`src/rtl/pact_core_cmd_dispatcher_if.sv`:
```
// Command valid/ready channel from the PACT control front-end into the dispatcher.
// master = front-end side, slave = dispatcher side.
interface pact_core_cmd_dispatcher_if #(
    parameter int BW_SUBOP     = 4,
    parameter int BW_IMMEDIATE = 32
);
    logic                    cmd_valid;
    logic                    cmd_ready;
    logic [BW_SUBOP-1:0]     cmd_subop;
    logic                    cmd_is_float;
    logic [BW_IMMEDIATE-1:0] cmd_immediate;

    modport master (
        output cmd_valid, cmd_subop, cmd_is_float, cmd_immediate,
        input  cmd_ready
    );

    modport slave (
        input  cmd_valid, cmd_subop, cmd_is_float, cmd_immediate,
        output cmd_ready
    );
endinterface

```
`src/rtl/pact_core_cmd_dispatcher.sv`:
```
// Buffers PACT core commands in a small FIFO and issues them one at a time over
// the node's start/finish handshake, with operands held stable between issues.
module pact_core_cmd_dispatcher #(
    parameter int BW_SUBOP      = 4,
    parameter int BW_IMMEDIATE  = 32,
    parameter int FIFO_DEPTH    = 4,
    parameter int BW_DONE_COUNT = 16
) (
    input  logic                           clk,
    input  logic                           rst,
    input  logic                           enable_i,
    input  logic                           flush_i,
    pact_core_cmd_dispatcher_if.slave      cmd,
    output logic                           start_o,
    input  logic                           finish_i,
    output logic [BW_SUBOP-1:0]            subop_o,
    output logic                           operation_is_float_o,
    output logic [BW_IMMEDIATE-1:0]        immediate_value_o,
    output logic                           busy_o,
    output logic [$clog2(FIFO_DEPTH):0]    fifo_count_o,
    output logic [BW_DONE_COUNT-1:0]       done_count_o,
    output logic                           dropped_idle_o
);
    localparam int AW = $clog2(FIFO_DEPTH);
    localparam int CW = AW + 1;
    localparam int EW = BW_SUBOP + 1 + BW_IMMEDIATE;

    typedef enum logic [1:0] {S_IDLE, S_ISSUE, S_WAIT} state_t;

    state_t                   state_q, state_d;
    logic [EW-1:0]            mem_q [FIFO_DEPTH];
    logic [AW-1:0]            wr_ptr_q, rd_ptr_q;
    logic [CW-1:0]            count_q, count_d;
    logic [BW_SUBOP-1:0]      subop_q;
    logic                     float_q;
    logic [BW_IMMEDIATE-1:0]  imm_q;
    logic [BW_DONE_COUNT-1:0] done_q;
    logic                     dropped_q;

    logic          full, push, pop, load, drop, done_inc;
    logic [EW-1:0] head;

    assign full          = (count_q == CW'(FIFO_DEPTH));
    assign cmd.cmd_ready = !full && !flush_i && !rst;
    assign push          = cmd.cmd_valid && cmd.cmd_ready;
    assign head          = mem_q[rd_ptr_q];

    always_comb begin
        state_d  = state_q;
        pop      = 1'b0;
        load     = 1'b0;
        drop     = 1'b0;
        done_inc = 1'b0;
        case (state_q)
            S_IDLE: begin
                // The node never finishes subop 0, so it is retired here instead of issued.
                if (enable_i && count_q != '0 && !flush_i) begin
                    pop = 1'b1;
                    if (head[EW-1 -: BW_SUBOP] != '0) begin
                        load    = 1'b1;
                        state_d = S_ISSUE;
                    end else begin
                        drop     = 1'b1;
                        done_inc = 1'b1;
                    end
                end
            end
            S_ISSUE: state_d = S_WAIT;
            S_WAIT: begin
                if (finish_i) begin
                    done_inc = 1'b1;
                    state_d  = S_IDLE;
                end
            end
            default: state_d = S_IDLE;
        endcase
    end

    always_comb begin
        count_d = count_q;
        if (flush_i)           count_d = '0;
        else if (push && !pop) count_d = count_q + 1'b1;
        else if (pop && !push) count_d = count_q - 1'b1;
    end

    always_ff @(posedge clk) begin
        if (push) mem_q[wr_ptr_q] <= {cmd.cmd_subop, cmd.cmd_is_float, cmd.cmd_immediate};
    end

    always_ff @(posedge clk or posedge rst) begin
        if (rst) begin
            state_q   <= S_IDLE;
            wr_ptr_q  <= '0;
            rd_ptr_q  <= '0;
            count_q   <= '0;
            subop_q   <= '0;
            float_q   <= 1'b0;
            imm_q     <= '0;
            done_q    <= '0;
            dropped_q <= 1'b0;
        end else begin
            state_q   <= state_d;
            count_q   <= count_d;
            dropped_q <= drop;
            if (push) wr_ptr_q <= wr_ptr_q + 1'b1;
            // No push is accepted during flush, so wr_ptr_q is the post-flush head.
            if (flush_i)  rd_ptr_q <= wr_ptr_q;
            else if (pop) rd_ptr_q <= rd_ptr_q + 1'b1;
            if (load) begin
                subop_q <= head[EW-1 -: BW_SUBOP];
                float_q <= head[BW_IMMEDIATE];
                imm_q   <= head[BW_IMMEDIATE-1:0];
            end
            if (done_inc) done_q <= done_q + 1'b1;
        end
    end

    assign start_o              = (state_q == S_ISSUE);
    assign subop_o              = subop_q;
    assign operation_is_float_o = float_q;
    assign immediate_value_o    = imm_q;
    assign busy_o               = (state_q != S_IDLE) || (count_q != '0);
    assign fifo_count_o         = count_q;
    assign done_count_o         = done_q;
    assign dropped_idle_o       = dropped_q;
endmodule

```
`src/flat_wrapper.sv`:
```
// flat-port wrapper written by rule: the top's interface ports become plain ports
module pact_core_cmd_dispatcher_flat 
#(
    parameter int BW_SUBOP      = 4,
    parameter int BW_IMMEDIATE  = 32,
    parameter int FIFO_DEPTH    = 4,
    parameter int BW_DONE_COUNT = 16
)
  (clk, rst, enable_i, flush_i, start_o, finish_i, subop_o, operation_is_float_o, immediate_value_o, busy_o, fifo_count_o, done_count_o, dropped_idle_o, cmd_cmd_valid, cmd_cmd_subop, cmd_cmd_is_float, cmd_cmd_immediate, cmd_cmd_ready);
  pact_core_cmd_dispatcher_if #(.BW_SUBOP(BW_SUBOP), .BW_IMMEDIATE(BW_IMMEDIATE)) cmd_i ();
  input  logic clk;
  input  logic rst;
  input  logic enable_i;
  input  logic flush_i;
  output logic start_o;
  input  logic finish_i;
  output logic [BW_SUBOP-1:0] subop_o;
  output logic operation_is_float_o;
  output logic [BW_IMMEDIATE-1:0] immediate_value_o;
  output logic busy_o;
  output logic [$clog2(FIFO_DEPTH):0] fifo_count_o;
  output logic [BW_DONE_COUNT-1:0] done_count_o;
  output logic dropped_idle_o;
  input wire logic [$bits(cmd_i.cmd_valid)-1:0] cmd_cmd_valid;
  input wire logic [$bits(cmd_i.cmd_subop)-1:0] cmd_cmd_subop;
  input wire logic [$bits(cmd_i.cmd_is_float)-1:0] cmd_cmd_is_float;
  input wire logic [$bits(cmd_i.cmd_immediate)-1:0] cmd_cmd_immediate;
  output wire logic [$bits(cmd_i.cmd_ready)-1:0] cmd_cmd_ready;
  assign cmd_i.cmd_valid = cmd_cmd_valid;
  assign cmd_i.cmd_subop = cmd_cmd_subop;
  assign cmd_i.cmd_is_float = cmd_cmd_is_float;
  assign cmd_i.cmd_immediate = cmd_cmd_immediate;
  assign cmd_cmd_ready = cmd_i.cmd_ready;
  pact_core_cmd_dispatcher #(.BW_SUBOP(BW_SUBOP), .BW_IMMEDIATE(BW_IMMEDIATE), .FIFO_DEPTH(FIFO_DEPTH), .BW_DONE_COUNT(BW_DONE_COUNT)) u_core (.clk(clk), .rst(rst), .enable_i(enable_i), .flush_i(flush_i), .cmd(cmd_i), .start_o(start_o), .finish_i(finish_i), .subop_o(subop_o), .operation_is_float_o(operation_is_float_o), .immediate_value_o(immediate_value_o), .busy_o(busy_o), .fifo_count_o(fifo_count_o), .done_count_o(done_count_o), .dropped_idle_o(dropped_idle_o));
endmodule
```
`config.mk`:
```
export PLATFORM = ihp-sg13g2
export DESIGN_NAME = pact_core_cmd_dispatcher_flat
export DESIGN_NICKNAME = d
export VERILOG_FILES = /design/src/rtl/pact_core_cmd_dispatcher_if.sv /design/src/rtl/pact_core_cmd_dispatcher.sv /design/src/flat_wrapper.sv
export SDC_FILE = /design/constraint.sdc
export NUM_CORES = 1
export LEC_CHECK = 0
export BUFFER_PORTS_ARGS = -buffer_cell sg13g2_buf_4
export CORE_MARGIN = 22
export CORE_UTILIZATION = 40
export DETAILED_ROUTE_END_ITERATION = 6
export GPL_TIMING_DRIVEN = 0
export PLACE_DENSITY = 0.6
export SLEW_MARGIN = 25
export SYNTH_ARGS = -nofsm -noshare
export SYNTH_HDL_FRONTEND = slang
export SYNTH_SLANG_ARGS = --single-unit
export TNS_END_PERCENT = 10
```
`constraint.sdc`:
```
create_clock -name clk -period 3.87 [get_ports clk]
set_input_delay 0.387 -clock clk [delete_from_list [all_inputs] [get_ports clk]]
set_output_delay 0.387 -clock clk [all_outputs]
set_load 0.01 [all_outputs]
```
==> results list, run 1 <==
* Run status: finished clean
- On the final layout, the worst hold slack is 0.223 ns.
- Cells fill 51.2% of the core in the end.
- The final critical path takes up 63.2% of the cycle.
* Routed wire length: 31100 um
* Number of max-fanout violations in the final report: 0
* Vias: 5198
* Global-route wire length before repair: 47100 um
- Detailed Routing Iterations Pass 1: 4
- Static timing analysis puts the maximum clock frequency at just over 0.4 GHz.
- The synthesized netlist occupies a cell area of 16600 um^2.
- Setup violations remaining at the end of the flow were counted as 0.
* CTS tree: built
- Shortest clock period the worst path allows after layout: 2.44 ns
* Final layout net count: 937
- Once detailed placement completed, the half-perimeter wirelength came to 24200 um.
- Root cell of the clock tree: sg13g2_buf_8
- In this run the remaining antenna-violating nets after routing total 0.
- The worst setup path is captured at a register.
- Post-cts gate resize count: 0
* Die footprint: 61500 um^2
* Maximum count of clock buffers along a single path: 3
- Synthesized-area fraction occupied by ao, oa, aoi and oai cells: 0.676%
- Number of buffers inserted during clock tree synthesis: 32
- After the first detailed-routing iteration, the DRC count stood at 140.
- Unrepaired setup endpoints after global routing: no
* Initial cell density of the core: 40.8%
* Top fanout value on the critical path: 8
* Warnings, synthesis: 1
- Post-Syn Instances: 571
* Number of hold violations in the final report: 0
- The count of buffers added on input and output ports is 101.
- Mux share of post-synthesis cell area: 28.6%
* Most common cell after layout, fill and taps aside: sg13g2_dfrbpq_1
- After clock tree synthesis, the flow added hold-fix buffers numbering 0.
- Counting every sink on the clock net gives around 210.
* CP startpoint kind: register
- Number of distinct library cells after synthesis: 32
- Data required time of the worst path: 4.05 ns
- The worst pin sits at a relative slew slack of 81.3%.
- After synthesis, the largest family of logic cells by area is multiplexers.
* Final sum of negative setup slack: 0 ns
- Largest net degree at the start of global routing: 9
- Across the VDD grid, the largest voltage drop is 4180 uV.
- Measured along the x axis, the die boundary spans approximately 250 um.
- Global routing consumed, over all layers together, 6.75% of the routing resources.
- For the pin with the worst max-slew slack, the measured transition is 0.468 ns.
* Synthesized-area fraction occupied by and/or/nand/nor cells: 3.45%
* Number of design rule violations left after detail routing: 0
* Wire length per cell: 34.8 um
* CTS H-Tree Depth: 2
- The min-delay analysis places its worst path in the category input port to register.
- Number of antenna violations at the first check in global routing: 0
- Max-cap violations in this run came to 0.
* Vias in the first global route: 5922
* Antenna Cells: 0
* Commonest non-fill, non-tap cells in the layout: 211 x sg13g2_dfrbpq_1, 184 x sg13g2_mux2_1, 148 x sg13g2_tiehi, 116 x sg13g2_buf_4, 52 x sg13g2_buf_1
* Layout cell share with drive strength beyond 1: 18.7%
* Number of pins exceeding their max-slew limit in the final report: 0
* Number of tapcells: 0
* Post-CTS Setup Repair Bufs: 0
* Insertion delay to the later sink of the worst-skew pair: 0.30 ns
- Number of synthesized register bits: roughly 210
- In the routed layout, each cell is associated on average with a via count of 5.81.
* Num ports: a little over 100
- The floorplan step set the die height to 248 um.
- Final Skew: 0.00639 ns
- The worst setup path is of the register to register kind.
- Power Density: 385 nW/um^2
- Number of core rows: 53
* Congestion Overflow GR: 0
* Share of the synthesized netlist area taken by xor and xnor gates: 1.92%
- Sequential-to-total area share from yosys stat: a little over 60%
- Area of the core: slightly above 40000 um^2
- Final weighted congestion in routability-driven placement: 0.550
- In this run the mean area of a mapped cell was 29.1 um^2.
- The analysis attributes to cell leakage a power of approximately 1400 nW.
- WP data arrival: 2.62 ns
- Compared with the post-synthesis result, the final layout area differs by 25.6%.
* Post-CTS clock slew at the launch and capture registers of the worst setup and hold paths: 0.03 ns
==> metal layers <==
metal | vias up | wire length (um) | track usage [%]
Metal1 | 2796 | - | -
Metal2 | 2382 | 17000 | 16.8
Metal3 | 20 | 13900 | 10.9
Metal4 | 0 | 174 | 0
Metal5 | - | 0 | 0
==> sequential cells by signal, indices dropped and copies added, names as in the netlist <==
signal and count:
u_core.mem_q 148, u_core.immediate_value_o 32, u_core.done_count_o 16, u_core.subop_o 4
u_core.fifo_count_o 3, u_core.rd_ptr_q 2, u_core.state_q 2, u_core.wr_ptr_q 2
u_core.dropped_idle_o 1, u_core.operation_is_float_o 1
==> Yosys cell counts <==
cell type	count	area, um^2
sg13g2_buf_1	11	79.8
sg13g2_xnor2_1	20	290
sg13g2_nand3_1	7	63.5
sg13g2_xor2_1	2	29.0
sg13g2_inv_1	7	38.1
sg13g2_mux4_1	37	1410
sg13g2_buf_16	1	45.4
sg13g2_and3_1	3	38.1
sg13g2_a21o_2	1	14.5
sg13g2_and2_1	5	45.4
sg13g2_o21ai_1	5	45.4
sg13g2_tiehi	1	7.26
sg13g2_nand4_1	7	76.2
sg13g2_a21oi_1	3	27.2
sg13g2_nor4_1	5	54.4
sg13g2_nor3_2	1	16.3
sg13g2_or3_1	1	12.7
sg13g2_nor2_1	6	43.5
sg13g2_nor2b_1	2	18.1
sg13g2_nand2b_1	1	9.07
sg13g2_or2_1	2	18.1
sg13g2_nand2_1	11	79.8
sg13g2_nor2_2	1	10.9
sg13g2_nor4_2	1	21.8
sg13g2_a21o_1	2	25.4
sg13g2_dfrbpq_1	211	10300
sg13g2_mux2_1	184	3340
sg13g2_nor3_1	3	27.2
sg13g2_buf_2	9	81.6
sg13g2_buf_4	15	218
sg13g2_nand3b_1	3	38.1
sg13g2_buf_8	3	70.8
==> worst max-delay path: stages (launching register included) <==
cell and delay [ns]:
sg13g2_dfrbpq_1 0.19, sg13g2_buf_8 0.09, sg13g2_buf_16 0.07, sg13g2_buf_1 0.33
sg13g2_mux4_1 0.32, sg13g2_nor4_2 0.09, sg13g2_nor2_1 0.15, sg13g2_buf_4 0.16
sg13g2_buf_1 0.24, sg13g2_buf_4 0.19, sg13g2_buf_1 0.27, sg13g2_mux2_1 0.23
==> stage by stage <==
step                      cell area (um^2)  setup WS (ns)  power (mW)  instances
after floorplan                      17700           2.17        5.67        718
after global placement               19200           1.44        6.18        819
after detailed placement             19500           1.34        6.30        860
after CTS                            20900           1.34        8.10        894
after global routing                 20900           1.22        8.35        894
final                                20900           1.43        8.03        894
==> final timing paths <==
check	cells after the start	endpoint	startpoint	slack [ns]
setup / recovery	11	u_core.immediate_value_o[30]	u_core.rd_ptr_q[0]	1.43
hold / removal	2	u_core.fifo_count_o[2]	flush_i	0.22
setup reg to reg	11	u_core.immediate_value_o[30]	u_core.rd_ptr_q[0]	1.43
hold reg to reg	1	u_core.done_count_o[15]	u_core.done_count_o[15]	0.28
max in group asynchronous	5	u_core.wr_ptr_q[0]	rst	2.75
min in group asynchronous	4	u_core.subop_o[3]	rst	0.71
==> power by group <==
part           switching [mW]  internal (mW)
combinational           0.560           1.11
sequential              0.336           4.24
clock                   0.617           1.18
==> cell families after synthesis <==
family          count (synthesis)
xor+xnor                       22
simple gates                   59
other cells                     1
compound gates                 11
mux                           221
flops                         211
buf+inv                        46
==> final cells by class <==
class                      count  area (um^2)
timing repair buffer         142         1760
clock buffer                  34         1430
sequential                   211        10300
multi-input combinational    313         5750
fill                        2108        19900
tie                          148         1070
inverter                       7         38.1
buffer                        39          495
No activity file was read; power rests on OpenSTA's default activity.
==> run 2: changes to the inputs <==
--- a/config.mk
+++ b/config.mk
@@ -10,7 +10,7 @@
 export CORE_UTILIZATION = 40
 export DETAILED_ROUTE_END_ITERATION = 6
 export GPL_TIMING_DRIVEN = 0
-export PLACE_DENSITY = 0.6
+export PLACE_DENSITY = 0.62
 export SLEW_MARGIN = 25
 export SYNTH_ARGS = -nofsm -noshare
 export SYNTH_HDL_FRONTEND = slang
==> constraint.sdc (replaced) <==
create_clock -name clk -period 2.15 [get_ports clk]
set_input_delay 0.215 -clock clk [delete_from_list [all_inputs] [get_ports clk]]
set_output_delay 0.215 -clock clk [all_outputs]
set_load 0.01 [all_outputs]
==> results list, run 2 (synthesis results as in run 1) <==
* Run status: finished clean
- Final non-filler cell area: 20900 um^2
- For the pin with the worst max-slew slack, the measured transition is roughly 0.48 ns.
- Fin util: about half
* Launching point of the worst reg2reg path: u_core.rd_ptr_q[0]
* Number of flip-flops under the largest register name: 148
- The worst path needs 2.01 ns of the cycle, external delays included.
* CTS tree: built
- Metal2 layer wirelength in the final routing: about 17000 um
- Share of total power in sequential cells: 56.8%
- Post-CTS timing repair inserted 0 buffers for setup.
* Initial cell density of the core: approximately two fifths
- Routability-driven placement finished with a final weighted congestion of 0.562.
- The region available for standard cell placement spans 40800 um^2.
- The first detailed-routing pass ran for 4 iterations.
- Class of the worst hold path: input port to register
* Most common cell after layout, fill and taps aside: sg13g2_dfrbpq_1
- In this run the number of H-tree levels came out at 2.
- Internal power component: approximately 12 mW
- Final-report setup violation count: 0
- Final HPWL from detailed placement: between 20000 and 25000 um
- CP startpoint kind: register
- Final Skew: 0.00523 ns
- Die boundary width: about 250 um
- For this run, the total global-route usage over all layers was measured as under 10%.
* Metal4 WL post-DR: 139 um
- For this run, the post-layout net count is 938.
* Maximum count of clock buffers along a single path: 3
* WP data arrival: between 2 and 2.5 ns
- Commonest non-fill, non-tap cells in the layout: 211 x sg13g2_dfrbpq_1, 184 x sg13g2_mux2_1, 148 x sg13g2_tiehi, 117 x sg13g2_buf_4, 49 x sg13g2_buf_1
* Insertion delay to the later sink of the worst-skew pair: 0.30 ns
- Hold path endpoint: u_core.fifo_count_o[2]
- Worst Setup SP: u_core.rd_ptr_q[0]
- In this run the worst path has a maximum fanout of 8.
* Number of pins exceeding their max-slew limit in the final report: 0
* Hold path startpoint: flush_i
- Kind of end point of the critical path: register
- Metal3 routed WL: 14600 um
- Sum of internal, switching and leakage power: between 10 and 15 mW
- Relative to the synthesized area, the layout overhead comes to 25.8%.
* Final clock period utilization by the worst path: 93.5%
- Number of core rows: 53
* Max-cap viol count: 0
* Peak supply drop: ~13000 uV
* Unrepaired setup endpoints after global routing: no
- Clock power frac: 22.3%
* Layout cell share with drive strength beyond 1: 19.1%
- The repair_antennas step left the layout with diodes totalling 0.
- Sink Count: 211
- Counting the buffers created by CTS gives 32.
* Maximum frequency from static timing analysis: approximately 0.50 GHz
* Area after DPL: 19500 um^2
* Global-route wire length before repair: 48000 um
* Top reg by flops: u_core.mem_q
- The initial antenna violation count came to 0.
* Root cell of the clock tree: sg13g2_buf_8
- Detailed routing inserted a total of around 5300 vias.
- The flow inserted 0 tap cells.
- After detailed routing, the total wire length is approximately 32000 um.
- Data required time of the worst path: 2.33 ns
* Number of max-fanout violations in the final report: 0
* Leakage power: 1420 nW
- The analysis attributes to net switching a power of 2.75 mW.
- The hold violation total from the final report came to 0.
- Worst slack, placed: -0.351 ns
- Port buffer count: a little over 100
- Power Density: between 600 and 700 nW/um^2
* Num ports: 103
- Routed via count divided by cell count: between 5 and 6
- Measured against its own limit, the worst slew margin works out to 80.8%.
- The detail route stage leaves a number of antenna-violating nets equal to 0.
- Register-to-Register Path Depth: 11
- Across all register-to-register paths, the minimum setup slack is 0.14 ns.
- The die is between 200 and 250 um tall.
- The floorplan step defined a die boundary enclosing 61500 um^2.
- Hold Path Stages: 2
- Largest net degree at the start of global routing: 9
* Final sum of negative setup slack: 0 ns
* FF-to-FF End: u_core.immediate_value_o[28]
- Clock-pin slew was measured on the worst setup and hold paths at 0.03 ns.
- Power share of the combinational group: 20.9%
- In this run switching power makes up 19.0% of total power.
* Wire length per cell: 35.4 um
- Vias in the first global route: approximately 6000
- Setup slack closes at 0.141 ns.
- For this run, design rule violations remaining after detail routing come to 0.
- The critical path in this run is classified as register to register.
- In this run, the number of DRC markers left after iteration 0 of detailed routing was 250.
- Congestion Overflow GR: 0
-- run 2: cell count changes in the layout (fill, tap and decap cells not counted), sizes merged --
| cell | previous run | this run |
|---|---|---|
| buf | 215 | 216 |
-- run 2: through the flow --
stage / instances / hold WS, ns
2_1_floorplan: 718 / 0.285
3_3_place_gp: 819 / 0.277
3_5_place_dp: 861 / 0.284
4_1_cts: 895 / 0.0296
5_1_grt: 895 / 0.0249
6_report: 895 / 0.0560
-- run 2: cell type report --
cell class	count	area [um^2]
fill	2097	19900
sequential	211	10300
multi-input combinational	313	5750
timing repair buffer	143	1780
clock buffer	34	1430
tie	148	1070
buffer	39	495
inverter	7	38.1
-- run 2: worst max-delay path by stage --
| stage | endpoint | slack [ns] | cells after the start |
|---|---|---|---|
| after floorplan | u_core.done_count_o[0] | 0.62 | 1 |
| after global placement | u_core.immediate_value_o[12] | -0.12 | 2 |
| after detailed placement | u_core.immediate_value_o[26] | -0.35 | 11 |
| after CTS | u_core.immediate_value_o[28] | 0.06 | 11 |
| after global routing | u_core.immediate_value_o[28] | 0.02 | 11 |
| final | u_core.immediate_value_o[28] | 0.14 | 11 |
-- run 2: critical path, stage by stage (launching register included) --
cell             delay (ns)
sg13g2_dfrbpq_1        0.19
sg13g2_buf_8           0.09
sg13g2_buf_16          0.07
sg13g2_buf_4           0.16
sg13g2_mux4_1          0.29
sg13g2_nor4_2          0.24
sg13g2_nor2_1          0.14
sg13g2_buf_4           0.12
sg13g2_buf_2           0.16
sg13g2_buf_4           0.12
sg13g2_buf_2           0.16
sg13g2_mux2_1          0.17
-- run 2: what timing repair did --
action,4_1_cts,5_1_grt
setup endpoints to repair,18,8
resized for setup,3,2
hold buffers,0,0
cloned,0,0
-- run 2: layer usage --
metal	vias to the layer above	global-route usage (%)	share of wire, %
Metal2	2467	16.9	54
Metal3	29	11.3	46
Metal5	-	0	0
Metal1	2808	-	-
Metal4	0	0	0.44
-- run 2: power by group through the flow --
stage	clock (mW)	combinational (mW)	sequential [mW]
after floorplan	0	2.10	8.10
after global placement	0	2.92	8.21
final	3.23	3.03	8.23
after detailed placement	0	3.05	8.29
after CTS	3.28	3.07	8.26
after global routing	3.42	3.27	8.37
==> run 3: changes to the inputs <==
--- a/config.mk
+++ b/config.mk
@@ -6,6 +6,7 @@
 export NUM_CORES = 1
 export LEC_CHECK = 0
 export BUFFER_PORTS_ARGS = -buffer_cell sg13g2_buf_4
+export CORE_ASPECT_RATIO = 1.25
 export CORE_MARGIN = 22
 export CORE_UTILIZATION = 40
 export DETAILED_ROUTE_END_ITERATION = 6
==> results list, run 3 (synthesis results as in run 1) <==
* Top reg by flops: u_core.mem_q
- In this run the horizontal extent of the chip is between 200 and 250 um.
- For the pin with the worst max-slew slack, the measured transition is around 0.49 ns.
- In this run the count of I/O pins placed on the die edge is just over 100.
- The die is roughly 270 um tall.
- Data required time of the worst path: about 2.3 ns
* Register-to-Register Path Depth: 11
- Critical Path End: u_core.immediate_value_o[6]
- On the critical path the largest part of the delay comes from buffers and inverters.
- Combinational logic burns 20.9% of the power.
- Derived from the worst setup path, the maximum achievable clock frequency is 0.504 GHz.
- Setup slack on the worst reg-to-reg path comes out at 0.16 ns.
* CTS H-Tree Depth: 2
- STA classifies the critical path endpoint as a register.
- After detailed routing, the average wire length per cell comes to 35.2 um.
- Headroom to the max-slew limit came out at between 80% and 90%.
- Traced cell by cell, the critical path runs through buf_8 > buf_16 > buf_4 > mux4_1 > nor4_2 > nor2_1 > buf_4 > buf_2 > buf_4 > buf_2 > mux2_1.
* Final non-filler cell area: between 20000 and 25000 um^2
- In this run the remaining antenna-violating nets after routing total 0.
* Final clock period utilization by the worst path: 92.4%
- Switching share of total power: 19.0%
- Entering global routing, the biggest net connects 9 pins.
- The design received a total of 0 well taps at floorplan.
- Power Density: 693 nW/um^2
* Routed wire length: around 32000 um
* Final Skew: between 0.007 and 0.008 ns
- In the global route stage, overall resource usage came out at 6.86%.
* Antenna Cells: 0
- Number of design rule violations left after detail routing: 0
- Area after DPL: between 15000 and 20000 um^2
- The share of total power dissipated in sequential elements is 56.8%.
* Launching point of the worst reg2reg path: u_core.rd_ptr_q[0]
* Number of buffers inserted during clock tree synthesis: 32
- Insertion delay to the later sink of the worst-skew pair: 0.30 ns
* Most common cell type on the critical path: sg13g2_buf_4
- Worst Setup SP: u_core.rd_ptr_q[0]
- Before CTS, the worst setup slack after placement is -0.299 ns.
- For this run, the post-layout net count is 938.
* Number of antenna violations at the first check in global routing: 0
* Sink Count: 211
- In this run the clock root is driven by a sg13g2_buf_8.
- Routed via count divided by cell count: roughly 5.9
- In the post-route analysis, the smallest setup slack over all paths is 0.164 ns.
- For this run, the slowest stage of the critical path takes 0.31 ns.
- Initial cell density of the core: between 40% and 50%
- Die footprint: 61600 um^2
- The first routing iteration left approximately 190 violations.
* Most common cell after layout, fill and taps aside: sg13g2_dfrbpq_1
- The first global-routing pass estimated 47500 um of wire.
* Port buffer count: 101
* Final HPWL from detailed placement: 24400 um
- In this run the static leakage power is 1440 nW.
- The critical path contains buffers and inverters numbering 7 combined.
- The flow ran to the end, and the final reports show no timing, DRC or antenna violations.
* Vias: roughly 5300
- Post-CTS Setup Repair Bufs: 0
- Hold repair after CTS inserted 0 buffers.
- Top fanout value on the critical path: 8
- WP data arrival: 2.16 ns
- Total power for the finished layout comes to 14.5 mW.
- Number of pins exceeding their max-slew limit in the final report: 0
- Setup repair after global routing left no endpoint under its margin.
- The setup path with the least slack is of type register to register.
- Number of flip-flops under the largest register name: roughly 150
- Clock power frac: 22.2%
- Total stage count of the critical path: 11
- FF-to-FF End: u_core.immediate_value_o[6]
* Area of the core: 41300 um^2
* Critical Path Slowest Stage Cell: sg13g2_mux4_1
* Congestion Overflow GR: 0
- The min-delay analysis places its worst path in the category input port to register.
- Number of filler cells placed in the layout: 2169
- The analysis attributes to net switching a power of about 2.8 mW.
- Number of max-fanout violations in the final report: 0
- Post-CTS clock slew at the launch and capture registers of the worst setup and hold paths: ~0.030 ns
- The smallest clock period supported by the final layout is computed as 1.99 ns.
- The hold violation total from the final report is 0.
* Maximum count of clock buffers along a single path: 3
- The via count of the first global-routing pass is 6064.
- The post-route netlist has 19.2% of its cells at a drive strength greater than 1.
- The area growth from synthesis to layout is 25.8%.
- Final-report setup violation count: 0
* Max-cap viol count: 0
- Number of core rows: 60
* Final weighted congestion in routability-driven placement: 0.541
- The first TritonRoute pass finished after 4 iterations.
- TritonCTS built the clock tree.
- The internal power of the cells totals between 10 and 15 mW.
- CP startpoint kind: register
* Commonest non-fill, non-tap cells in the layout: 211 x sg13g2_dfrbpq_1, 184 x sg13g2_mux2_1, 148 x sg13g2_tiehi, 117 x sg13g2_buf_4, 48 x sg13g2_buf_1
- Peak supply drop: approximately 12000 uV
[run 3: changes by cell type in the layout (fill, tap and decap cells not counted)]
cell | previous run | this run
sg13g2_buf_1 | 49 | 48
sg13g2_buf_2 | 12 | 13
[run 3: through the flow]
stage          hold WS [ns]  cells  util, %  TNS (ns)
5_1_grt              0.0149    895     50.7         0
3_5_place_dp          0.277    861     47.2     -4.88
2_1_floorplan         0.285    718        -         0
6_report             0.0481    895     50.7         0
4_1_cts              0.0197    895     50.7         0
3_3_place_gp          0.273    819     46.4     -6.05
[run 3: worst min-delay path by stage]
stage / startpoint / endpoint / slack, ns / cells after the start
after floorplan: u_core.done_count_o[15] / u_core.done_count_o[15] / 0.29 / 1
after global placement: u_core.done_count_o[15] / u_core.done_count_o[15] / 0.27 / 1
after detailed placement: u_core.done_count_o[15] / u_core.done_count_o[15] / 0.28 / 1
after CTS: flush_i / u_core.fifo_count_o[2] / 0.02 / 2
after global routing: flush_i / u_core.fifo_count_o[2] / 0.01 / 2
final: flush_i / u_core.fifo_count_o[2] / 0.05 / 2
[run 3: metal layers]
layer	vias up	global-route usage [%]	wire (um)
Metal5	-	0	0
Metal3	38	10.8	14000
Metal4	0	0.0289	197
Metal2	2472	17.3	17400
Metal1	2809	-	-
[run 3: layout make-up]
cell class / instances / area, um^2 / area share, %
tie: 148 / 1070 / 5.14
clock buffer: 34 / 1430 / 6.85
buffer: 39 / 495 / 2.37
inverter: 7 / 38.1 / 0.182
sequential: 211 / 10300 / 49.4
timing repair buffer: 143 / 1790 / 8.54
multi-input combinational: 313 / 5750 / 27.5
[run 3: timing repair]
| item | in CTS | in global routing |
|---|---|---|
| pin swaps | 0 | 0 |
| endpoints found under the setup margin | 17 | 16 |
| resized for setup | 4 | 2 |
[run 3: power groups by stage]
stage               sequential, mW  combinational (mW)  clock, mW
floorplan                     8.10                2.10          0
global placement              8.20                2.92          0
detailed placement            8.30                3.05          0
CTS                           8.26                3.07       3.27
global route                  8.37                3.26       3.40
finish                        8.24                3.03       3.22
